### src/rtl/karatsuba_pp_gen_30bit_pkg.sv
// karatsuba_pkg: widths and FSM/pass enums for the 30-bit GF(2) Karatsuba partial-product generator
package karatsuba_pkg;
  localparam int N = 30;
  localparam int HALF = N / 2;
  localparam int PPW = 2 * HALF - 1;
  typedef enum logic [2:0] {IDLE, MUL_L, MUL_H, MUL_M, DONE} state_t;
  typedef enum logic [1:0] {P_L, P_H, P_M} pass_t;
endpackage

### src/rtl/karatsuba_pp_gen_30bit_if.sv
// karatsuba_pp_gen_30bit_if: operand/result handshake bus; master drives operands, slave returns pp_lo/pp_mid/pp_hi
import karatsuba_pkg::*;
interface karatsuba_pp_gen_30bit_if;
  logic in_valid;
  logic in_ready;
  logic [N-1:0] A_in;
  logic [N-1:0] B_in;
  logic out_valid;
  logic out_ready;
  logic [PPW-1:0] pp_lo;
  logic [PPW-1:0] pp_mid;
  logic [PPW-1:0] pp_hi;
  modport master (output in_valid, A_in, B_in, out_ready, input in_ready, out_valid, pp_lo, pp_mid, pp_hi);
  modport slave (input in_valid, A_in, B_in, out_ready, output in_ready, out_valid, pp_lo, pp_mid, pp_hi);
endinterface

### src/rtl/karatsuba_pp_gen_30bit_clmul.sv
// clmul_serial_15bit: bit-serial 15x15 carry-less multiply (ports: clk, rst, start clears, en steps, a, b; acc = accumulator including this cycle's step, done = last step of pass); KPP_EARLY_TERM_EN ends a pass once the shifted multiplier is exhausted
import karatsuba_pkg::*;
module clmul_serial_15bit (
  input  logic            clk,
  input  logic            rst,
  input  logic            start,
  input  logic            en,
  input  logic [HALF-1:0] a,
  input  logic [HALF-1:0] b,
  output logic [PPW-1:0]  acc,
  output logic            done
);
  logic [PPW-1:0] acc_q;
  logic [3:0] cnt;
  logic bit_c;
`ifdef KPP_EARLY_TERM_EN
  logic [HALF-1:0] bw, cur;
  // first cycle of a pass reads b directly; later cycles read the shifted copy
  assign cur = cnt == 4'd0 ? b : bw;
  assign bit_c = cur[0];
  assign done = en && cur[HALF-1:1] == '0;
  always_ff @(posedge clk)
    if (rst || start || done) bw <= '0;
    else if (en) bw <= cur >> 1;
`else
  assign bit_c = b[cnt];
  assign done = en && cnt == 4'(HALF - 1);
`endif
  assign acc = bit_c ? acc_q ^ ({{(PPW-HALF){1'b0}}, a} << cnt) : acc_q;
  always_ff @(posedge clk) begin
    if (rst || start || done) begin
      acc_q <= '0;
      cnt <= '0;
    end else if (en) begin
      acc_q <= acc;
      cnt <= cnt + 4'd1;
    end
  end
endmodule

### src/rtl/karatsuba_pp_gen_30bit.sv
// karatsuba_pp_gen_30bit: three-pass sequential GF(2) Karatsuba partial products (ports: clk, rst, bus = slave handshake with A_in/B_in in, pp_lo/pp_mid/pp_hi out); optional KPP_EARLY_TERM_EN shortens passes
import karatsuba_pkg::*;
module karatsuba_pp_gen_30bit (
  input logic clk,
  input logic rst,
  karatsuba_pp_gen_30bit_if.slave bus
);
  state_t state, state_n;
  pass_t sel;
  logic [N-1:0] a_q, b_q;
  logic [HALF-1:0] a_op, b_op;
  logic [PPW-1:0] acc, lo_q, mid_q, hi_q;
  logic done, busy, start;
  assign start = state == IDLE && bus.in_valid;
  assign busy = state inside {MUL_L, MUL_H, MUL_M};
  assign bus.in_ready = state == IDLE;
  assign bus.out_valid = state == DONE;
  assign bus.pp_lo = lo_q;
  assign bus.pp_mid = mid_q;
  assign bus.pp_hi = hi_q;
  assign sel = state == MUL_H ? P_H : state == MUL_M ? P_M : P_L;
  assign a_op = sel == P_L ? a_q[HALF-1:0] : sel == P_H ? a_q[N-1:HALF] : a_q[HALF-1:0] ^ a_q[N-1:HALF];
  assign b_op = sel == P_L ? b_q[HALF-1:0] : sel == P_H ? b_q[N-1:HALF] : b_q[HALF-1:0] ^ b_q[N-1:HALF];
  clmul_serial_15bit u_mul (
    .clk(clk),
    .rst(rst),
    .start(start),
    .en(busy),
    .a(a_op),
    .b(b_op),
    .acc(acc),
    .done(done)
  );
  always_comb begin
    state_n = state;
    case (state)
      IDLE: state_n = bus.in_valid ? MUL_L : IDLE;
      MUL_L: state_n = done ? MUL_H : MUL_L;
      MUL_H: state_n = done ? MUL_M : MUL_H;
      MUL_M: state_n = done ? DONE : MUL_M;
      DONE: state_n = bus.out_ready ? IDLE : DONE;
      default: state_n = IDLE;
    endcase
  end
  always_ff @(posedge clk) begin
    if (rst) begin
      state <= IDLE;
      a_q <= '0;
      b_q <= '0;
      lo_q <= '0;
      mid_q <= '0;
      hi_q <= '0;
    end else begin
      state <= state_n;
      if (start) begin
        a_q <= bus.A_in;
        b_q <= bus.B_in;
      end
      if (done && state == MUL_L) lo_q <= acc;
      if (done && state == MUL_H) hi_q <= acc;
      // middle term is corrected by removing both outer products
      if (done && state == MUL_M) mid_q <= acc ^ lo_q ^ hi_q;
    end
  end
endmodule

### src/flat_wrapper.sv
// flat-port wrapper written by rule: the top's interface ports become plain ports
module karatsuba_pp_gen_30bit_flat 
  (clk, rst, bus_in_valid, bus_A_in, bus_B_in, bus_out_ready, bus_in_ready, bus_out_valid, bus_pp_lo, bus_pp_mid, bus_pp_hi);
  karatsuba_pp_gen_30bit_if bus_i ();
  input logic clk;
  input logic rst;
  input wire logic [$bits(bus_i.in_valid)-1:0] bus_in_valid;
  input wire logic [$bits(bus_i.A_in)-1:0] bus_A_in;
  input wire logic [$bits(bus_i.B_in)-1:0] bus_B_in;
  input wire logic [$bits(bus_i.out_ready)-1:0] bus_out_ready;
  output wire logic [$bits(bus_i.in_ready)-1:0] bus_in_ready;
  output wire logic [$bits(bus_i.out_valid)-1:0] bus_out_valid;
  output wire logic [$bits(bus_i.pp_lo)-1:0] bus_pp_lo;
  output wire logic [$bits(bus_i.pp_mid)-1:0] bus_pp_mid;
  output wire logic [$bits(bus_i.pp_hi)-1:0] bus_pp_hi;
  assign bus_i.in_valid = bus_in_valid;
  assign bus_i.A_in = bus_A_in;
  assign bus_i.B_in = bus_B_in;
  assign bus_i.out_ready = bus_out_ready;
  assign bus_in_ready = bus_i.in_ready;
  assign bus_out_valid = bus_i.out_valid;
  assign bus_pp_lo = bus_i.pp_lo;
  assign bus_pp_mid = bus_i.pp_mid;
  assign bus_pp_hi = bus_i.pp_hi;
  karatsuba_pp_gen_30bit u_core (.clk(clk), .rst(rst), .bus(bus_i));
endmodule
### config.mk
export PLATFORM = ihp-sg13g2
export DESIGN_NAME = karatsuba_pp_gen_30bit_flat
export DESIGN_NICKNAME = d
export VERILOG_FILES = /design/src/rtl/karatsuba_pp_gen_30bit_pkg.sv /design/src/rtl/karatsuba_pp_gen_30bit_if.sv /design/src/rtl/karatsuba_pp_gen_30bit_clmul.sv /design/src/rtl/karatsuba_pp_gen_30bit.sv /design/src/flat_wrapper.sv
export SDC_FILE = /design/constraint.sdc
export NUM_CORES = 1
export LEC_CHECK = 0
export BUFFER_PORTS_ARGS = -buffer_cell sg13g2_buf_4
export CAP_MARGIN = 20
export CORE_UTILIZATION = 30
export DETAILED_ROUTE_END_ITERATION = 12
export MAX_ROUTING_LAYER = Metal4
export PLACE_DENSITY = 0.44
export SYNTH_ARGS = -nofsm -noshare
export SYNTH_HDL_FRONTEND = slang
export SYNTH_SLANG_ARGS = --single-unit
### constraint.sdc
create_clock -name clk -period 2.2 [get_ports clk]
set_input_delay 0.11 -clock clk [delete_from_list [all_inputs] [get_ports clk]]
set_output_delay 0.11 -clock clk [all_outputs]
set_load 0.02 [all_outputs]
### ihp-sg13g2_excerpts/config.mk
# Some lines of ihp-sg13g2/config.mk
# A value set with ?= is a default, which the design's own settings replace.
export DONT_USE_CELLS += \
sg13g2_lgcp_1 \
sg13g2_sighold \
sg13g2_slgcp_1 \
sg13g2_dfrbp_2
export MIN_ROUTING_LAYER    ?= Metal2
export MAX_ROUTING_LAYER    ?= Metal5
### ihp-sg13g2_excerpts/tech.lef
# Some lines of ihp-sg13g2/lef/sg13g2_tech.lef
LAYER Metal1
  TYPE ROUTING ;
  DIRECTION HORIZONTAL ;
  PITCH 0.42 ;
  WIDTH 0.16 ;
END Metal1
LAYER Metal2
  TYPE ROUTING ;
  DIRECTION VERTICAL ;
  PITCH 0.48 ;
  WIDTH 0.20 ;
END Metal2
LAYER Metal3
  TYPE ROUTING ;
  DIRECTION HORIZONTAL ;
  PITCH 0.42 ;
  WIDTH 0.20 ;
END Metal3
LAYER Metal4
  TYPE ROUTING ;
  DIRECTION VERTICAL ;
  PITCH 0.48 ;
  WIDTH 0.20 ;
END Metal4
LAYER Metal5
  TYPE ROUTING ;
  DIRECTION HORIZONTAL ;
  PITCH 0.42 ;
  WIDTH 0.20 ;
END Metal5
# Some lines of ihp-sg13g2/lef/sg13g2_stdcell.lef
SITE CoreSite
  CLASS CORE ;
  SIZE 0.48 BY 3.78 ;
END CoreSite
### ihp-sg13g2_excerpts/setRC.tcl
# Some lines of ihp-sg13g2/setRC.tcl
# kohm/um and pF/um, for estimates until the routed wires are extracted.
set_layer_rc -layer Metal2 -resistance 2.53519E-03 -capacitance 1.69121E-04
set_layer_rc -layer Metal3 -resistance 1.54329E-03 -capacitance 1.82832E-04
set_layer_rc -layer Metal4 -resistance 6.31424E-04 -capacitance 1.66454E-04
set_layer_rc -layer Metal5 -resistance 6.84051E-04 -capacitance 8.57431E-05
set_wire_rc -signal -resistance 2.07259E-03 -capacitance 1.73072E-04
set_wire_rc -clock -resistance 2.48603E-03 -capacitance 1.44812E-04
### ihp-sg13g2_excerpts/cells.lib
/* An excerpt, not the whole library; the values are those that the flow read. Cells: for some kinds
   of gate, the type with the most total area after synthesis of run 1. Some cells of the worst
   setup path after synthesis of run 1 are included. Some of that path's arcs have their delay
   table, in full. Everything else is left out. */
/* ihp-sg13g2/lib/sg13g2_stdcell_typ_1p20V_25C.lib */
library (sg13g2_stdcell_typ_1p20V_25C) {
  delay_model : table_lookup;
  capacitive_load_unit (1,pf);
  leakage_power_unit : "1pW";
  time_unit : "1ns";
  voltage_unit : "1V";
  input_threshold_pct_fall : 50;
  input_threshold_pct_rise : 50;
  nom_temperature : 25;
  nom_voltage : 1.2;
  output_threshold_pct_fall : 50;
  output_threshold_pct_rise : 50;
  slew_lower_threshold_pct_fall : 20;
  slew_lower_threshold_pct_rise : 20;
  slew_upper_threshold_pct_fall : 80;
  slew_upper_threshold_pct_rise : 80;
  operating_conditions (sg13g2_stdcell_typ_1p20V_25C) {
    process : 1;
    temperature : 25;
    voltage : 1.2;
  }
  lu_table_template (TIMING_DELAY_7x7ds1) {
    variable_1 : input_net_transition;
    variable_2 : total_output_net_capacitance;
  }
  cell (sg13g2_a21oi_1) {
    area : 9.072;
    cell_leakage_power : 114.477;
    pin (Y) {
      direction : "output";
      function : "!((A1*A2)+B1)";
      max_capacitance : 0.3;
    }
    pin (A1) {
      direction : "input";
      capacitance : 0.00301392;
    }
    pin (A2) {
      direction : "input";
      capacitance : 0.00304949;
    }
    pin (B1) {
      direction : "input";
      capacitance : 0.00287829;
    }
  }
  cell (sg13g2_and4_1) {
    area : 14.5152;
    pin (X) {
      direction : "output";
      function : "(A*B*C*D)";
      max_capacitance : 0.3;
      timing () {
        related_pin : "C";
        timing_sense : positive_unate;
        timing_type : combinational;
        cell_fall (TIMING_DELAY_7x7ds1) {
          index_1 ("0.0186, 0.0966, 0.174, 0.3294, 0.6408, 1.263, 2.5074");
          index_2 ("0.001, 0.0234, 0.039, 0.0648, 0.108, 0.18, 0.3");
          values ( \
            "0.072987, 0.131599, 0.166804, 0.2243, 0.32015, 0.479314, 0.744203", \
            "0.111721, 0.171103, 0.206437, 0.264028, 0.359763, 0.518955, 0.783803", \
            "0.138432, 0.19938, 0.234746, 0.292333, 0.388277, 0.547593, 0.81249", \
            "0.177515, 0.241537, 0.277022, 0.334739, 0.430552, 0.589979, 0.854883", \
            "0.231594, 0.303285, 0.33866, 0.396424, 0.491983, 0.651301, 0.916153", \
            "0.2974, 0.38138, 0.419438, 0.476439, 0.572571, 0.730713, 0.995697", \
            "0.374288, 0.477286, 0.519, 0.579649, 0.674604, 0.833855, 1.09852" \
          );
        }
      }
    }
    pin (A) {
      direction : "input";
      capacitance : 0.00236977;
    }
    pin (B) {
      direction : "input";
      capacitance : 0.00249579;
    }
    pin (C) {
      direction : "input";
      capacitance : 0.00249119;
    }
    pin (D) {
      direction : "input";
      capacitance : 0.00249915;
    }
  }
  cell (sg13g2_dfrbpq_1) {
    area : 48.9888;
    cell_leakage_power : 510.516;
    pin (Q) {
      direction : "output";
      function : "IQ";
      max_capacitance : 0.3;
    }
    pin (CLK) {
      direction : "input";
      capacitance : 0.00276968;
    }
    pin (D) {
      direction : "input";
      capacitance : 0.00141962;
    }
    pin (RESET_B) {
      direction : "input";
      capacitance : 0.00508666;
    }
    ff (IQ,IQN) {
      clear : "RESET_B'";
      clocked_on : "CLK";
      next_state : "D";
    }
  }
  cell (sg13g2_nand2_1) {
    area : 7.2576;
    cell_leakage_power : 81.2456;
    pin (Y) {
      direction : "output";
      function : "!(A*B)";
      max_capacitance : 0.3;
    }
    pin (A) {
      direction : "input";
      capacitance : 0.00288593;
    }
    pin (B) {
      direction : "input";
      capacitance : 0.00297812;
    }
  }
  cell (sg13g2_nor2b_2) {
    area : 12.7008;
    pin (Y) {
      direction : "output";
      function : "!(A+!B_N)";
      max_capacitance : 0.6;
      timing () {
        related_pin : "B_N";
        timing_sense : positive_unate;
        timing_type : combinational;
        cell_rise (TIMING_DELAY_7x7ds1) {
          index_1 ("0.0186, 0.0966, 0.174, 0.3294, 0.6408, 1.263, 2.5074");
          index_2 ("0.001, 0.0468, 0.078, 0.1296, 0.216, 0.36, 0.6");
          values ( \
            "0.0785573, 0.213982, 0.30378, 0.452294, 0.700361, 1.11411, 1.80351", \
            "0.116584, 0.252127, 0.34221, 0.490906, 0.739416, 1.15316, 1.84362", \
            "0.14183, 0.278166, 0.368214, 0.51686, 0.765546, 1.17908, 1.86885", \
            "0.178896, 0.316831, 0.406917, 0.555457, 0.803968, 1.21797, 1.90772", \
            "0.230183, 0.372619, 0.462722, 0.611102, 0.859727, 1.27363, 1.96328", \
            "0.299348, 0.451771, 0.541562, 0.690273, 0.938432, 1.35275, 2.04218", \
            "0.39223, 0.563752, 0.653312, 0.801278, 1.05065, 1.46385, 2.15312" \
          );
        }
      }
    }
    pin (A) {
      direction : "input";
      capacitance : 0.00567165;
    }
    pin (B_N) {
      direction : "input";
      capacitance : 0.00268047;
    }
  }
  cell (sg13g2_nor3_1) {
    area : 9.072;
    cell_leakage_power : 95.0841;
    pin (Y) {
      direction : "output";
      function : "!(A+B+C)";
      max_capacitance : 0.3;
    }
    pin (A) {
      direction : "input";
      capacitance : 0.00301098;
    }
    pin (B) {
      direction : "input";
      capacitance : 0.00302226;
    }
    pin (C) {
      direction : "input";
      capacitance : 0.00289876;
    }
  }
  cell (sg13g2_xnor2_1) {
    area : 14.5152;
    cell_leakage_power : 194.767;
    pin (Y) {
      direction : "output";
      function : "!(A^B)";
      max_capacitance : 0.3;
    }
    pin (A) {
      direction : "input";
      capacitance : 0.00562179;
    }
    pin (B) {
      direction : "input";
      capacitance : 0.00508831;
    }
  }
}
* Word-level counts from Yosys, hierarchy flattened
Cells that the tools add are included.
** Storage, ports and cells
- Bits in registers :: 183
- Input port bits :: 64
- Output and inout bits :: 89
- Logic and storage cells :: 47
** Cells by class
- Add/sub/neg operators :: 1
- $lt $le $gt $ge :: 1
- Equality and inequality tests :: 6
- Shift-type cells :: 1
- Muxes and demuxes :: 15
- Bitwise operators :: 5
- Reductions and logical operators :: 10
** Operator list (number)
- 29-bit XOR :: 3
- 15-bit 2-to-1 mux :: 4
- 15-bit XOR :: 2
- 29-bit 2-to-1 mux :: 1
- 15-bit by 4-bit left shift with 29-bit output :: 1
- 3-bit one-hot mux with 5 select lines :: 1
- 3-bit by 2-bit == test with 1-bit output (second input constant) :: 2
- 2-bit 2-to-1 mux :: 3
- 3-bit 2-to-1 mux :: 2
- 1-bit logical AND :: 5
- 4-bit by 5-bit < comparator with 1-bit output (second input constant) :: 1
- 4-bit by 1-bit adder with 4-bit output (second input constant) :: 1
- 1-bit binary-select mux with 4-bit select :: 1
- 4-bit == test (second input constant) :: 1
- 3-bit by 1-bit == test with 1-bit output (second input constant) :: 1
- 3-bit == test (second input constant) :: 1
- 3-bit logical NOT :: 1
- 1-bit 2-to-1 mux :: 3
- 3-bit nonzero test :: 1
- 2-bit by 1-bit == test with 1-bit output (second input constant) :: 1
- 2-bit logical NOT :: 1
- 1-bit logical OR :: 2

* Longest topological paths before layout
Gate-level depths: netlist of run 1.
- Depth in word-level cells :: 11
- Depth in mapped cells :: 13
- Gate-level depth less buffers :: 8

* Cells and area by module
From an unflattened synthesis of run 1, not the netlist that was laid out.
** Unflattened totals
- Cells, all modules :: 1168
- Area, all modules :: 19124.0 um^2
** Modules (own cells, without submodules)
- karatsuba_pp_gen_30bit :: instances 1, cells each 829, area each 13637.7 um^2, sequential area each 7348.3 um^2
- clmul_serial_15bit :: instances 1, cells each 339, area each 5486.3 um^2, sequential area each 1616.6 um^2

* Worst setup path after synthesis of run 1
OpenSTA, ideal clock, no wires.
- Path kind :: reg2reg
- Start :: register u_core.state[1]
- End :: register u_core.mid_q[22], in the netlist u_core.bus.pp_mid[22]
- Library setup time :: 0.118 ns
- Arrival time :: 1.528 ns
- Data required time :: 2.082 ns
- Setup slack :: 0.555 ns
- Cell stages (with the launch flop) :: 13
- Buffers on the path :: 4
- Period minus slack after synthesis :: 1.645 ns
- Path through :: dfrbpq_1 > nor2b_2 > buf_8 > buf_8 > mux2_1 > o21ai_1 > nand4_1 > buf_2 > mux2_1 > and3_1 > buf_2 > or4_1 > and4_1
** On the way
- Longest elaborated chain between the ends :: 11
- Elaborated cells on any way between the ends :: 21
- Those cells by class :: eq/ne (4); shift (1); mux (9); bitwise (3); reduce/logical (4)
** RTL lines
- from (decl) :: line karatsuba_pp_gen_30bit.sv:8 : state_t state, state_n;
- from (signal assigned) :: line karatsuba_pp_gen_30bit.sv:54 : state <= state_n;
- 3-bit by 2-bit == test with 1-bit output :: line karatsuba_pp_gen_30bit.sv:15, karatsuba_pp_gen_30bit.sv:21, karatsuba_pp_gen_30bit.sv:62
- 2-bit 2-to-1 mux (2 in a row) :: line karatsuba_pp_gen_30bit.sv:21 : assign sel = state == MUL_H ? P_H : state == MUL_M ? P_M : P_L;
- 2-bit by 1-bit == test with 1-bit output :: line karatsuba_pp_gen_30bit.sv:22, karatsuba_pp_gen_30bit.sv:23
- 15-bit 2-to-1 mux (on tied branches) (2 in a row) :: line karatsuba_pp_gen_30bit.sv:22, karatsuba_pp_gen_30bit.sv:23
- 15-bit by 4-bit left shift with 29-bit output or 1-bit binary-select mux with 4-bit select (tied branches) :: line karatsuba_pp_gen_30bit_clmul.sv:29, karatsuba_pp_gen_30bit_clmul.sv:26
- 29-bit XOR or 1-bit 2-to-1 mux (tied branches) :: line karatsuba_pp_gen_30bit_clmul.sv:29, karatsuba_pp_gen_30bit_clmul.sv:26
- 29-bit 2-to-1 mux :: line karatsuba_pp_gen_30bit_clmul.sv:29 : assign acc = bit_c ? acc_q ^ ({{(PPW-HALF){1'b0}}, a} << cnt) : acc_q;
- 29-bit XOR (2 in a row) :: line karatsuba_pp_gen_30bit.sv:62 : if (done && state == MUL_M) mid_q <= acc ^ lo_q ^ hi_q;
- to (signal assigned) :: line karatsuba_pp_gen_30bit.sv:62
- to (decl) :: line karatsuba_pp_gen_30bit.sv:12 : logic [PPW-1:0] acc, lo_q, mid_q, hi_q;
Parallel ways exist; a longest one is shown, timed or not. The select of a mux whose other input is x is not followed.
A chain may end at the register's enable or synchronous reset.

* Worst setup path after layout of run 1
- Start :: register u_core.u_mul.cnt[0]
- End :: register u_core.hi_q[14], in the netlist u_core.bus.pp_hi[14]
** On the way
- Longest elaborated chain between the ends :: 3
- Elaborated cells on any way between the ends :: 8
- Those cells by class :: eq/ne (1); shift (1); mux (3); bitwise (1); reduce/logical (2)
** RTL lines
- from (decl) :: line karatsuba_pp_gen_30bit_clmul.sv:14 : logic [3:0] cnt;
- from (signal assigned) :: line karatsuba_pp_gen_30bit_clmul.sv:36 : cnt <= cnt + 4'd1;
- 15-bit by 4-bit left shift with 29-bit output, or another cell as far along :: line karatsuba_pp_gen_30bit_clmul.sv:29
- 29-bit XOR, or another cell as far along :: line karatsuba_pp_gen_30bit_clmul.sv:29
- 29-bit 2-to-1 mux or 1-bit logical AND (tied branches) :: line karatsuba_pp_gen_30bit_clmul.sv:29, karatsuba_pp_gen_30bit.sv:60
- to (signal assigned) :: line karatsuba_pp_gen_30bit.sv:52 : hi_q <= '0;
- to (signal assigned) :: line karatsuba_pp_gen_30bit.sv:60 : if (done && state == MUL_H) hi_q <= acc;
- to (decl) :: line karatsuba_pp_gen_30bit.sv:12
Parallel ways exist; a longest one is shown, timed or not. The select of a mux whose other input is x is not followed.

* Cells and area after synthesis of run 1, for the excerpt's cell types
** Instances and area
- dfrbpq_1 :: number 183, area of all instances 8965.0 um^2
- a21oi_1 :: number 161, area of all instances 1460.6 um^2
- nand2_1 :: number 159, area of all instances 1154.0 um^2
- nor3_1 :: number 123, area of all instances 1115.9 um^2
- xnor2_1 :: number 67, area of all instances 972.5 um^2
- and4_1 :: number 5, area of all instances 72.6 um^2
- nor2b_2 :: number 1, area of all instances 12.7 um^2
- types not in the excerpt (33) :: number 599, area of all instances 6517.9 um^2
- total :: number 1298, area of all instances 20271.0 um^2

* Cell delays on the worst setup path before layout of run 1
OpenSTA, ideal clock, no wires.
** Start of the path
- Path kind :: reg2reg
- Clock arrival at the launching flip-flop :: 0.0000 ns
** Arcs
- dfrbpq_1 :: arc CLK to Q, edge in and out rise to rise, slew at the input 0.0000 ns, fanout 2, load capacitance 0.0114 pF, arc delay 0.1777 ns
- nor2b_2 :: arc B_N to Y, edge in and out rise to rise, slew at the input 0.0572 ns, fanout 1, load capacitance 0.0087 pF, arc delay 0.1202 ns
- buf_8 :: arc A to X, edge in and out rise to rise, slew at the input 0.0574 ns, fanout 6, load capacitance 0.0298 pF, arc delay 0.0860 ns
- buf_8 :: arc A to X, edge in and out rise to rise, slew at the input 0.0300 ns, fanout 10, load capacitance 0.0322 pF, arc delay 0.0736 ns
- mux2_1 :: arc S to X, edge in and out rise to fall, slew at the input 0.0299 ns, fanout 3, load capacitance 0.0098 pF, arc delay 0.1695 ns
- o21ai_1 :: arc A1 to Y, edge in and out fall to rise, slew at the input 0.0550 ns, fanout 2, load capacitance 0.0057 pF, arc delay 0.1132 ns
- nand4_1 :: arc D to Y, edge in and out rise to fall, slew at the input 0.0983 ns, fanout 1, load capacitance 0.0026 pF, arc delay 0.1219 ns
- buf_2 :: arc A to X, edge in and out fall to fall, slew at the input 0.0708 ns, fanout 5, load capacitance 0.0145 pF, arc delay 0.1038 ns
- mux2_1 :: arc A0 to X, edge in and out fall to fall, slew at the input 0.0368 ns, fanout 2, load capacitance 0.0085 pF, arc delay 0.1294 ns
- and3_1 :: arc C to X, edge in and out fall to fall, slew at the input 0.0510 ns, fanout 1, load capacitance 0.0026 pF, arc delay 0.0893 ns
- buf_2 :: arc A to X, edge in and out fall to fall, slew at the input 0.0219 ns, fanout 5, load capacitance 0.0144 pF, arc delay 0.0807 ns
- or4_1 :: arc C to X, edge in and out fall to fall, slew at the input 0.0353 ns, fanout 1, load capacitance 0.0024 pF, arc delay 0.1773 ns
- and4_1 :: arc C to X, edge in and out fall to fall, slew at the input 0.0404 ns, fanout 1, load capacitance 0.0014 pF, arc delay 0.0849 ns
** At the end point
- Arrival time :: 1.5276 ns
- Data required time :: 2.0822 ns
- Setup slack :: 0.5546 ns

==> results_tabular.tex, run 1 <==
\begin{tabular}{lr}
\hline
Metric & Value \\
\hline
\multicolumn{2}{l}{\textbf{Timing}} \\
\quad Final cycle utilization of the critical path & 0.9240 \\
\quad Clock Skews & 0.008260 ns \\
\quad Post-layout min period & 2.033 ns \\
\quad Number of max-fanout violations in the final report & 1 \\
\quad Least-Margin Pin Slew & 0.4269 ns \\
\quad Number of hold violations in the final report & 0 \\
\quad Post-route setup TNS & 0 ns \\
\quad Headroom to the max-slew limit & 0.8298 \\
\quad Setup violators final & 0 \\
\quad Max frequency & 491.9 MHz \\
\quad Fin. max-slew vios & 0 \\
\quad Unrepaired setup endpoints after global routing & false \\
\multicolumn{2}{l}{\textbf{Clocking}} \\
\quad Post-CTS clock slew at the launch and capture registers of the worst setup and hold paths & 0.03 ns \\
\quad CTS H-tree depth & 5 \\
\quad Clk sinks & 183 \\
\quad Buffer levels on the longest clock path & 3 \\
\quad Worst-skew pair later-pin latency & 0.39 ns \\
\quad CTS tree & built \\
\quad Num CTS Buffers & 49 \\
\quad Buffer cell driving the clock tree root & sg13g2\_buf\_8 \\
\multicolumn{2}{l}{\textbf{Worst setup path}} \\
\quad Critical Path AT & 2.29 ns \\
\quad Total number of cells along the worst setup path & 10 \\
\quad Delay of the slowest critical-path stage & 0.27 ns \\
\quad Critical path data required time & 2.45 ns \\
\quad WS Path Type & reg2reg \\
\quad List of cells traversed by the critical path & buf\_1 > nand2\_1 > buf\_1 > buf\_1 > nor3\_1 > or4\_1 > a22oi\_1 > a22oi\_1 > xnor2\_1 > a21oi\_1 \\
\quad Crit path max fanout & 8 \\
\quad Cell with the most instances on the worst path & sg13g2\_buf\_1 \\
\quad Slowest cell on the critical path & sg13g2\_dfrbpq\_1 \\
\quad CP Launch Type & flip-flop \\
\quad Endpoint class of the critical path & flip-flop \\
\quad Cells on worst reg2reg path & 10 \\
\quad Worst Path Buf+Inv & 3 \\
\quad Family with the most delay on the worst path & simple AND/OR/NAND/NOR gates \\
\multicolumn{2}{l}{\textbf{Synth}} \\
\quad Cell count after synthesis & 1,298 \\
\quad Prevailing post-synth register cell & sg13g2\_dfrbpq\_1 \\
\quad Syn\_area\_per\_cell & 15.62 sq um \\
\quad Register bit total from synthesis & 183 \\
\quad Yosys warns & 1 \\
\quad Number of library cell types mapped by synthesis & 40 \\
\quad Cell Area, Synth & 20,270 sq um \\
\quad Share of the yosys chip area belonging to registers & 0.4423 \\
\multicolumn{2}{l}{\textbf{Min path}} \\
\quad Instance count along the most critical hold path & 5 \\
\quad Worst Hold Class & in2reg \\
\multicolumn{2}{l}{\textbf{Detailed routing}} \\
\quad Post-DR wirelength/cell & 27.67 um \\
\quad Vias per Instance & 5.742 \\
\quad Antenna-violating nets left & 0 \\
\quad Initial detailed-routing violation count & 446 \\
\quad Overall via count from detail\_route & 10,330 \\
\quad Post-route DRC violation count & 0 \\
\quad Total length of routed wires & 49.75 mm \\
\quad First-pass iteration count of the detailed router & 4 \\
\multicolumn{2}{l}{\textbf{Floorplan}} \\
\quad Top-level I/O count & 153 \\
\quad Die area & 87,000 sq um \\
\quad Number of cell rows & 68 \\
\quad Std-Cell Core Area & 66,750 sq um \\
\quad Well-tap cell count & 0 \\
\quad Vertical die dimension & 295.0 um \\
\quad Die Wd & 295.0 um \\
\quad Initial Utilization & 0.3037 \\
\multicolumn{2}{l}{\textbf{Pwr}} \\
\quad PwrDens & 322.0 nW/um\^{}2 \\
\quad Leakage power figure & 2657 nW \\
\quad IR Drop Worst-Case VDD & 0.003473 V \\
\multicolumn{2}{l}{\textbf{Global route}} \\
\quad Global-route wire length before repair & 75.18 mm \\
\quad GR Util Metal2 & 0.1767 \\
\quad Metal3 Track Usage GR & 0.1283 \\
\quad Largest net degree at the start of global routing & 17 \\
\quad Antenna violations before repair & 0 \\
\quad Via count of the first global-routing pass & 10,840 \\
\quad GRT Residual Overflow & 0 \\
\quad Total Routing Usage GR & 0.1038 \\
\quad GR Util Metal4 & 0 \\
\quad Top Usage Layer GRT & Metal2 \\
\multicolumn{2}{l}{\textbf{Run status}} \\
\quad Status & finished, violations left \\
\quad Violations in the final reports & max-fanout violations \\
\multicolumn{2}{l}{\textbf{Placed design}} \\
\quad Final weighted congestion in routability-driven placement & 0.6192 \\
\quad I/O Buffers & 152 \\
\quad DP Wirelength & 39.65 mm \\
\quad Area after detailed placement & 23,830 sq um \\
\multicolumn{2}{l}{\textbf{Layout}} \\
\quad Sequential cell area & 8965 sq um \\
\quad Total number of nets in the final design & 1,855 \\
\quad ANT cells & 0 \\
\quad Share of post-route cells with drive strength above 1 & 0.1424 \\
\quad Area of all placed cells without fillers & 26,460 sq um \\
\quad Layout filler cell count & 4,259 \\
\quad Total area of multi-input combinational cells & 9807 sq um \\
\quad Area Growth Syn to Fin & 30.51\% \\
\quad Commonest cells after routing, fill and taps aside & 183 x sg13g2\_dfrbpq\_1, 183 x sg13g2\_tiehi, 161 x sg13g2\_a21oi\_1, 159 x sg13g2\_nand2\_1, 158 x sg13g2\_buf\_4 \\
\multicolumn{2}{l}{\textbf{Job}} \\
\quad Max-capacitance violation count & 0 \\
\hline
\end{tabular}
[registers in the layout, summed over array words and instances, names as in the netlist]
signal and flops:
u_core.u_mul.acc_q 29, u_core.bus.pp_hi 29, u_core.bus.pp_mid 29, u_core.u_mul.cnt 4, u_core.state 3, u_core.b_q 30, u_core.a_q 30, u_core.bus.pp_lo 29
[per-stage QoR]
step                      hold WS, ns  instances  power, mW  utilization  worst slack, ns
final                         0.06443       1798      8.519       0.3964           0.1672
after global routing          0.05664       1798      8.819       0.3964         0.003822
after CTS                     0.04478       1793      8.590       0.3952          0.01084
after detailed placement       0.2836       1674      5.194       0.3570          0.03289
after global placement         0.2841       1674      5.192       0.3570           0.1215
after floorplan                0.2158       1480      5.007            -           0.5546
[layout make-up]
type / instances / share of cell area
clock buffers: 49 / 0.05685
clock inverters: 9 / 0.001852
inverters: 18 / 0.004183
multi-input cells: 976 / 0.3707
flip-flops and latches: 183 / 0.3388
tie cells: 183 / 0.05020
repair buffers: 380 / 0.1774
[path summary, 6_finish.rpt]
| path | start | end | slack (ns) |
|---|---|---|---|
| worst min-delay path | bus_in_valid | u_core.state[0] | 0.06 |
| worst min register to register | u_core.b_q[0] | u_core.b_q[0] | 0.31 |
| worst max-delay path | u_core.u_mul.cnt[0] | u_core.bus.pp_hi[14] | 0.17 |
| worst max register to register | u_core.u_mul.cnt[0] | u_core.bus.pp_hi[14] | 0.17 |
[kinds of logic (layout without fill, tap and decap cells)]
family,Yosys count,in the layout,share of synthesized area
XOR/XNOR,89,89,0.06373
multiplexers,20,20,0.02479
other,1,183,0.0003580
flip-flops,183,183,0.4423
buffers and inverters,138,456,0.07366
AND/OR/NAND/NOR,538,538,0.2367
AO/OA/AOI/OAI,329,329,0.1585
[what timing repair did]
action | in CTS | in global routing
endpoints found under the setup margin | 0 | 32
hold buffers | 61 | 0
endpoints found under the hold margin | 61 | 0
setup buffers | 0 | 5
resized for setup | 0 | 1
[Yosys cell counts (all sizes together) (14+ instances only)]
cell	number	area, sq um
buf	120	1383
xnor2	67	972.5
dfrbpq	183	8965
inv	18	110.7
xor2	22	319.3
o21ai	99	898.1
nor3	130	1230
nand2	161	1176
nor2	75	547.9
or2	21	190.5
nor2b	14	130.6
a22oi	34	368.9
a21oi	170	1591
nand3	41	372.0
and3	26	330.2
nor4	16	174.2
a221oi	14	203.2
[tightest hold or removal path, delay by kind of cell]
family                 cells  cell delay [ns]
AOI/OAI and AO/OA          2             0.12
and+or+nand+nor            2             0.11
buffers and inverters      1             0.06
[layer usage]
layer   routed length (um)  part of all wire
Metal4                 801             0.016
Metal5                   0                 0
Metal3               23420              0.47
Metal2               25530              0.51
[where the power goes]
part | internal, mW | switching, mW
clock network | 2.17 | 1.12
logic | 0.271 | 0.322
registers | 4.59 | 0.0458
(Power assumes the default switching activity.)
==> run 2: changes to the inputs <==
--- a/config.mk
+++ b/config.mk
@@ -7,10 +7,12 @@
 export LEC_CHECK = 0
 export BUFFER_PORTS_ARGS = -buffer_cell sg13g2_buf_4
 export CAP_MARGIN = 20
-export CORE_UTILIZATION = 30
+export CELL_PAD_IN_SITES_DETAIL_PLACEMENT = 0
+export CELL_PAD_IN_SITES_GLOBAL_PLACEMENT = 1
+export CORE_UTILIZATION = 45
 export DETAILED_ROUTE_END_ITERATION = 12
 export MAX_ROUTING_LAYER = Metal4
-export PLACE_DENSITY = 0.44
+export PLACE_DENSITY_LB_ADDON = 0.2
 export SYNTH_ARGS = -nofsm -noshare
 export SYNTH_HDL_FRONTEND = slang
 export SYNTH_SLANG_ARGS = --single-unit
==> results_tabular.tex, run 2 (same netlist as run 1, synthesis figures left out) <==
\begin{tabular}{lr}
\hline
Metric & Value \\
\hline
\multicolumn{2}{l}{\textbf{Timing}} \\
\quad Headroom to the max-slew limit & 0.8658 (+0.03600) \\
\quad Max frequency & 481.7 MHz (-2.1\%) \\
\quad Clock Skews & 0.006465 ns (-0.001795 ns) \\
\quad Final cycle utilization of the critical path & 0.9436 (+0.01960) \\
\quad Post-layout min period & 2.076 ns (+0.04313 ns) \\
\quad Least-Margin Pin Slew & 0.3366 ns (-0.09027 ns) \\
\quad Unrepaired setup endpoints after global routing & false \\
\quad Post-Route Hold Slack & 0.03075 ns (-0.03368 ns) \\
\quad Setup violators final & 0 (unchanged) \\
\quad Fin. max-slew vios & 0 (unchanged) \\
\quad Post-route setup TNS & 0 ns (unchanged) \\
\quad Number of hold violations in the final report & 0 (unchanged) \\
\quad Number of max-fanout violations in the final report & 1 (unchanged) \\
\multicolumn{2}{l}{\textbf{Pwr}} \\
\quad IR Drop Worst-Case VDD & 0.005855 V (+69\%) \\
\quad Leakage power figure & 1265 nW (-52\%) \\
\quad Total power of the final layout & 8.461 mW (-0.68\%) \\
\quad PwrDens & 321.6 nW/um\^{}2 (-0.11\%) \\
\multicolumn{2}{l}{\textbf{Clocking}} \\
\quad Num CTS Buffers & 49 (unchanged) \\
\quad CTS tree & built \\
\quad CTS H-tree depth & 5 (unchanged) \\
\quad Buffer levels on the longest clock path & 3 (unchanged) \\
\quad Post-CTS clock slew at the launch and capture registers of the worst setup and hold paths & 0.03 ns (about the same) \\
\quad Clk sinks & 183 (unchanged) \\
\quad Worst-skew pair later-pin latency & 0.37 ns (-0.02 ns) \\
\quad Buffer cell driving the clock tree root & sg13g2\_buf\_8 \\
\multicolumn{2}{l}{\textbf{Detailed routing}} \\
\quad Initial detailed-routing violation count & 551 (+24\%) \\
\quad Post-DR wirelength/cell & 25.67 um (-7.2\%) \\
\quad Vias per Instance & 5.867 (+2.2\%) \\
\quad Highest metal layer with signal wires & Metal4 \\
\quad Metal2 WL & 24.01 mm (-6.0\%) \\
\quad Overall via count from detail\_route & 10,550 (+2.2\%) \\
\quad Detailed-routed wire length on Metal4 & 1.540 mm (+92\%) \\
\quad First-pass iteration count of the detailed router & 4 (unchanged) \\
\quad Post-route DRC violation count & 0 (unchanged) \\
\quad Total length of routed wires & 46.15 mm (-7.2\%) \\
\quad Wire length on Metal3 & 20.61 mm (-12\%) \\
\quad Antenna-violating nets left & 0 (unchanged) \\
\multicolumn{2}{l}{\textbf{Floorplan}} \\
\quad Std-Cell Core Area & 44,010 sq um (-34\%) \\
\quad Vertical die dimension & 247.3 um (-16\%) \\
\quad Initial Utilization & 0.4606 (+0.1569) \\
\quad Die Wd & 247.3 um (-16\%) \\
\quad Die area & 61,130 sq um (-30\%) \\
\quad Number of cell rows & 55 (-19\%) \\
\quad Well-tap cell count & 0 (unchanged) \\
\quad Top-level I/O count & 153 (unchanged) \\
\multicolumn{2}{l}{\textbf{Global route}} \\
\quad Via count of the first global-routing pass & 10,750 (-0.90\%) \\
\quad GRT Residual Overflow & 0 (unchanged) \\
\quad Total Routing Usage GR & 0.1370 (+0.03326) \\
\quad Largest net degree at the start of global routing & 17 (unchanged) \\
\quad Antenna violations before repair & 0 (unchanged) \\
\quad Global-route wire length before repair & 71.54 mm (-4.8\%) \\
\multicolumn{2}{l}{\textbf{Placed design}} \\
\quad I/O Buffers & 152 (unchanged) \\
\quad Final weighted congestion in routability-driven placement & 0.6214 (+0.36\%) \\
\quad DP Wirelength & 36.40 mm (-8.2\%) \\
\quad Number of placed instances with taps included & 1,673 (-0.060\%) \\
\multicolumn{2}{l}{\textbf{Worst setup path}} \\
\quad Crit path max fanout & 8 (unchanged) \\
\quad Cells on worst reg2reg path & 12 (+2) \\
\quad Critical Path AT & 2.33 ns (+0.04 ns) \\
\quad Startpoint of the lowest-slack register-to-register path & u\_core.state[1] \\
\quad Endpoint class of the critical path & flip-flop \\
\quad Worst setup path startpoint & u\_core.state[1] \\
\quad WS Path Type & reg2reg \\
\quad Crit Reg-Reg Endpoint & u\_core.bus.pp\_mid[4] \\
\quad Reg2reg setup slack & 0.12 ns (-0.04 ns) \\
\quad Critical path data required time & 2.45 ns (about the same) \\
\quad CP Launch Type & flip-flop \\
\quad Critical path destination & u\_core.bus.pp\_mid[4] \\
\multicolumn{2}{l}{\textbf{Layout}} \\
\quad Final cell utilization of the core & 0.5977 (+0.2014) \\
\quad Area Growth Syn to Fin & 29.76\% \\
\quad Number of standard cells in the layout, taps in and fillers out & 1,798 (unchanged) \\
\quad ANT cells & 0 (unchanged) \\
\quad Share of post-route cells with drive strength above 1 & 0.1396 (-0.002781) \\
\quad Registers with the most flip-flops & u\_core.a\_q: 30 flops, u\_core.b\_q: 30 flops \\
\quad Commonest cells after routing, fill and taps aside & 183 x sg13g2\_dfrbpq\_1, 183 x sg13g2\_tiehi, 161 x sg13g2\_a21oi\_1, 159 x sg13g2\_nand2\_1, 155 x sg13g2\_buf\_4 \\
\quad Total number of nets in the final design & 1,855 (unchanged) \\
\multicolumn{2}{l}{\textbf{Min path}} \\
\quad Worst Hold Class & in2reg \\
\quad Instance count along the most critical hold path & 3 (-2) \\
\multicolumn{2}{l}{\textbf{Run status}} \\
\quad Violations in the final reports & max-fanout violations \\
\quad Status & finished, violations left \\
\multicolumn{2}{l}{\textbf{Job}} \\
\quad Max-capacitance violation count & 0 (unchanged) \\
\hline
\end{tabular}
-- run 2: how the worst min path moves through the flow --
stage                             start              end
final                     bus_out_ready  u_core.state[2]
after global routing      bus_out_ready  u_core.state[2]
after CTS                 bus_out_ready  u_core.state[2]
after detailed placement   bus_B_in[18]   u_core.b_q[18]
after global placement     bus_B_in[13]   u_core.b_q[13]
after floorplan             bus_A_in[0]    u_core.a_q[0]
-- run 2: per-layer routing --
layer   global-route usage  up-vias
Metal5                   -        -
Metal4            0.003986        0
Metal3              0.1577      206
Metal2              0.2436     4838
Metal1                   -     5504
-- run 2: where the power goes --
part / switching, mW / total [mW] / internal (mW)
clock network: 1.08 / 3.25 / 2.17
registers: 0.0474 / 4.64 / 4.59
logic: 0.312 / 0.571 / 0.258
-- run 2: what timing repair did --
action                     CTS  global route
hold buffers                61             0
cloned                       0             0
pin swaps                    1             2
gates resized for setup      0             8
hold endpoints to repair    60             0
setup buffers                1             5
setup endpoints to repair    3            64
-- run 2: area by class of cell --
class,instances,area [sq um]
clock inverter,9,48.99
sequential,183,8965
clock buffer,49,1504
multi-input combinational,976,9829
inverter,18,110.7
tie,183,1328
fill,2366,17700
timing repair buffer,380,4520
-- run 2: critical path: stages (launching register included) --
cell and delay (ns):
sg13g2_dfrbpq_1 0.25, sg13g2_nor2b_2 0.16, sg13g2_buf_2 0.10, sg13g2_buf_2 0.12
sg13g2_buf_2 0.14, sg13g2_mux2_1 0.21, sg13g2_or2_1 0.14, sg13g2_mux4_1 0.25
sg13g2_buf_4 0.11, sg13g2_a21oi_1 0.18, sg13g2_nor3_2 0.08, sg13g2_nor4_1 0.16
sg13g2_nor3_1 0.07
-- run 2: per-stage QoR --
step / cell area, sq um / worst slack, ns
3_5_place_dp: 23660 / -0.01555
4_1_cts: 26220 / 0.01095
6_report: 26310 / 0.1241
2_1_floorplan: 21590 / 0.5546
3_3_place_gp: 23650 / 0.1585
5_1_grt: 26310 / 0.007876
==> run 3: changes to the inputs <==
--- a/config.mk
+++ b/config.mk
@@ -13,6 +13,7 @@
 export DETAILED_ROUTE_END_ITERATION = 12
 export MAX_ROUTING_LAYER = Metal4
 export PLACE_DENSITY_LB_ADDON = 0.2
+export RECOVER_POWER = 100
 export SYNTH_ARGS = -nofsm -noshare
 export SYNTH_HDL_FRONTEND = slang
 export SYNTH_SLANG_ARGS = --single-unit
==> results_tabular.tex, run 3 (same netlist as run 1, synthesis figures left out) <==
\begin{tabular}{lr}
\hline
Metric & Value \\
\hline
\multicolumn{2}{l}{\textbf{Run status}} \\
\quad Status & finished, violations left \\
\quad Violations in the final reports & max-fanout violations \\
\multicolumn{2}{l}{\textbf{Floorplan}} \\
\quad Std-Cell Core Area & 44,010 sq um (unchanged) \\
\quad Number of cell rows & 55 (unchanged) \\
\quad Well-tap cell count & 0 (unchanged) \\
\quad Initial Utilization & 0.4606 (unchanged) \\
\quad Vertical die dimension & 247.3 um (unchanged) \\
\quad Top-level I/O count & 153 (unchanged) \\
\quad Die area & 61,130 sq um (unchanged) \\
\quad Die Wd & 247.3 um (unchanged) \\
\multicolumn{2}{l}{\textbf{Clocking}} \\
\quad Worst-skew pair later-pin latency & 0.37 ns (about the same) \\
\quad Buffer levels on the longest clock path & 3 (unchanged) \\
\quad Num CTS Buffers & 49 (unchanged) \\
\quad Post-CTS clock slew at the launch and capture registers of the worst setup and hold paths & 0.03 ns (about the same) \\
\quad CTS H-tree depth & 5 (unchanged) \\
\quad Clk sinks & 183 (unchanged) \\
\quad CTS tree & built \\
\quad Buffer cell driving the clock tree root & sg13g2\_buf\_8 \\
\multicolumn{2}{l}{\textbf{Worst setup path}} \\
\quad Delay of the slowest critical-path stage & 0.25 ns (about the same) \\
\quad Critical Path AT & 2.34 ns (about the same) \\
\quad CP Launch Type & flip-flop \\
\quad Cell with the most instances on the worst path & sg13g2\_buf\_2 \\
\quad WS Path Type & reg2reg \\
\quad List of cells traversed by the critical path & nor2b\_2 > buf\_2 > buf\_2 > buf\_2 > mux2\_1 > or2\_1 > mux4\_1 > buf\_4 > a21oi\_1 > nor3\_2 > nor4\_1 > nor3\_1 \\
\quad Slowest cell on the critical path & sg13g2\_dfrbpq\_1 \\
\quad Crit path max fanout & 8 (unchanged) \\
\quad Endpoint class of the critical path & flip-flop \\
\quad Critical path data required time & 2.45 ns (about the same) \\
\multicolumn{2}{l}{\textbf{Timing}} \\
\quad Post-layout min period & 2.082 ns (+0.005735 ns) \\
\quad Headroom to the max-slew limit & 0.8650 (about the same) \\
\quad Fin. max-slew vios & 0 (unchanged) \\
\quad Number of hold violations in the final report & 0 (unchanged) \\
\quad Worst-case setup margin in the final layout & 0.1183 ns (-0.005735 ns) \\
\quad Post-route setup TNS & 0 ns (unchanged) \\
\quad Least-Margin Pin Slew & 0.3386 ns (+0.001942 ns) \\
\quad Setup violators final & 0 (unchanged) \\
\quad Max frequency & 480.4 MHz (-0.28\%) \\
\quad Unrepaired setup endpoints after global routing & false \\
\quad Final cycle utilization of the critical path & 0.9462 (+0.002607) \\
\quad Clock Skews & 0.006792 ns (+0.0003274 ns) \\
\quad Number of max-fanout violations in the final report & 1 (unchanged) \\
\multicolumn{2}{l}{\textbf{Global route}} \\
\quad Antenna violations before repair & 0 (unchanged) \\
\quad Largest net degree at the start of global routing & 17 (unchanged) \\
\quad Top Usage Layer GRT & Metal2 \\
\quad GR Util Metal2 & 0.2436 (unchanged) \\
\quad GR Util Metal4 & 0.003986 (unchanged) \\
\quad Total Routing Usage GR & 0.1370 (unchanged) \\
\quad Metal3 Track Usage GR & 0.1577 (unchanged) \\
\quad GRT Residual Overflow & 0 (unchanged) \\
\quad Global-route wire length before repair & 71.54 mm (unchanged) \\
\quad Via count of the first global-routing pass & 10,750 (unchanged) \\
\multicolumn{2}{l}{\textbf{Layout}} \\
\quad Commonest cells after routing, fill and taps aside & 236 x sg13g2\_buf\_1, 183 x sg13g2\_dfrbpq\_1, 183 x sg13g2\_tiehi, 161 x sg13g2\_a21oi\_1, 160 x sg13g2\_nand2\_1 \\
\quad Area of all placed cells without fillers & 25,610 sq um (-2.7\%) \\
\quad Total number of nets in the final design & 1,855 (unchanged) \\
\quad Registers with the most flip-flops & u\_core.a\_q: 30 flops, u\_core.b\_q: 30 flops \\
\quad Area Growth Syn to Fin & 26.31\% \\
\quad ANT cells & 0 (unchanged) \\
\quad Layout filler cell count & 2,436 (+3.0\%) \\
\quad Share of post-route cells with drive strength above 1 & 0.08565 (-0.05395) \\
\quad Most frequent standard cell in the layout excluding fill and tap cells & sg13g2\_buf\_1 \\
\quad Final cell utilization of the core & 0.5819 (-0.01587) \\
\multicolumn{2}{l}{\textbf{Detailed routing}} \\
\quad Post-route DRC violation count & 0 (unchanged) \\
\quad First-pass iteration count of the detailed router & 5 (+1) \\
\quad Antenna-violating nets left & 0 (unchanged) \\
\quad Post-DR wirelength/cell & 25.60 um (-0.26\%) \\
\quad Initial detailed-routing violation count & 573 (+4.0\%) \\
\quad Vias per Instance & 5.877 (+0.17\%) \\
\quad Overall via count from detail\_route & 10,570 (+0.17\%) \\
\quad Total length of routed wires & 46.03 mm (-0.26\%) \\
\multicolumn{2}{l}{\textbf{Placed design}} \\
\quad Final weighted congestion in routability-driven placement & 0.6214 (unchanged) \\
\quad I/O Buffers & 152 (unchanged) \\
\quad DP Wirelength & 36.40 mm (unchanged) \\
\quad Setup Slack @ Placement & -0.01555 ns (unchanged) \\
\quad Area after detailed placement & 23,660 sq um (unchanged) \\
\multicolumn{2}{l}{\textbf{Pwr}} \\
\quad PwrDens & 330.3 nW/um\^{}2 (+2.7\%) \\
\quad IR Drop Worst-Case VDD & 0.005605 V (-4.3\%) \\
\quad Total power of the final layout & 8.457 mW (about the same) \\
\quad Leakage power figure & 1282 nW (+1.3\%) \\
\multicolumn{2}{l}{\textbf{Min path}} \\
\quad Worst Hold Class & in2reg \\
\multicolumn{2}{l}{\textbf{Job}} \\
\quad Max-capacitance violation count & 0 (unchanged) \\
\hline
\end{tabular}
run 3: changes by cell type in the layout (fill, tap and decap cells not counted):
cell | previous run | this run
sg13g2_buf_1 | 142 | 236
sg13g2_buf_4 | 155 | 66
sg13g2_buf_2 | 19 | 16
sg13g2_buf_8 | 36 | 34
sg13g2_nand2_1 | 159 | 160
sg13g2_nand2_2 | 2 | 1
sg13g2_nor2_1 | 74 | 75
sg13g2_nor2_2 | 1 | 0
sg13g2_nor3_1 | 123 | 124
sg13g2_nor3_2 | 7 | 6
run 3: worst paths after layout:
check                                to  slack (ns)                  start  cells after the start
setup / recovery   u_core.bus.pp_mid[4]        0.12        u_core.state[1]                     12
hold / removal          u_core.state[2]        0.02          bus_out_ready                      3
setup reg to reg   u_core.bus.pp_mid[4]        0.12        u_core.state[1]                     12
hold reg to reg   u_core.bus.pp_mid[27]        0.31  u_core.bus.pp_mid[27]                      2
run 3: what timing repair did:
action / CTS / global route
pin swaps: 1 / 2
setup endpoints to repair: 3 / 64
gates resized for setup: 0 / 8
hold buffers: 61 / 0
setup buffers: 1 / 5
endpoints found under the hold margin: 60 / 0
run 3: through the flow:
step           hold WS (ns)  cells
6_report            0.02279   1798
3_5_place_dp         0.2837   1673
5_1_grt            0.006691   1798
4_1_cts             0.01738   1793
3_3_place_gp         0.2839   1672
2_1_floorplan        0.2158   1480
run 3: routing by layer:
metal	routed length [um]	part of all wire
Metal2	23930	0.52
Metal3	20450	0.44
Metal4	1655	0.036
Metal5	0	0
run 3: report_power, final:
part	internal (mW)	switching, mW
Combinational	0.255	0.311
Clock	2.17	1.08
Sequential	4.59	0.0477
Total	7.01	1.44
run 3: area by class of cell:
type	count	area (sq um)	area share
clock inverter	9	48.99	0.001913
sequential	183	8965	0.3501
tie	183	1328	0.05187
clock buffer	49	1504	0.05874
timing repair buffer	380	3836	0.1498
multi-input combinational	976	9814	0.3833
inverter	18	110.7	0.004322
run 3: critical path, delay by kind of cell, from the launching register on:
| family | cells | cell delay [ns] |
|---|---|---|
| AO/OA/AOI/OAI | 1 | 0.18 |
| buffers and inverters | 4 | 0.47 |
| flip-flops | 1 | 0.25 |
| multiplexers | 2 | 0.46 |
| AND/OR/NAND/NOR | 5 | 0.62 |
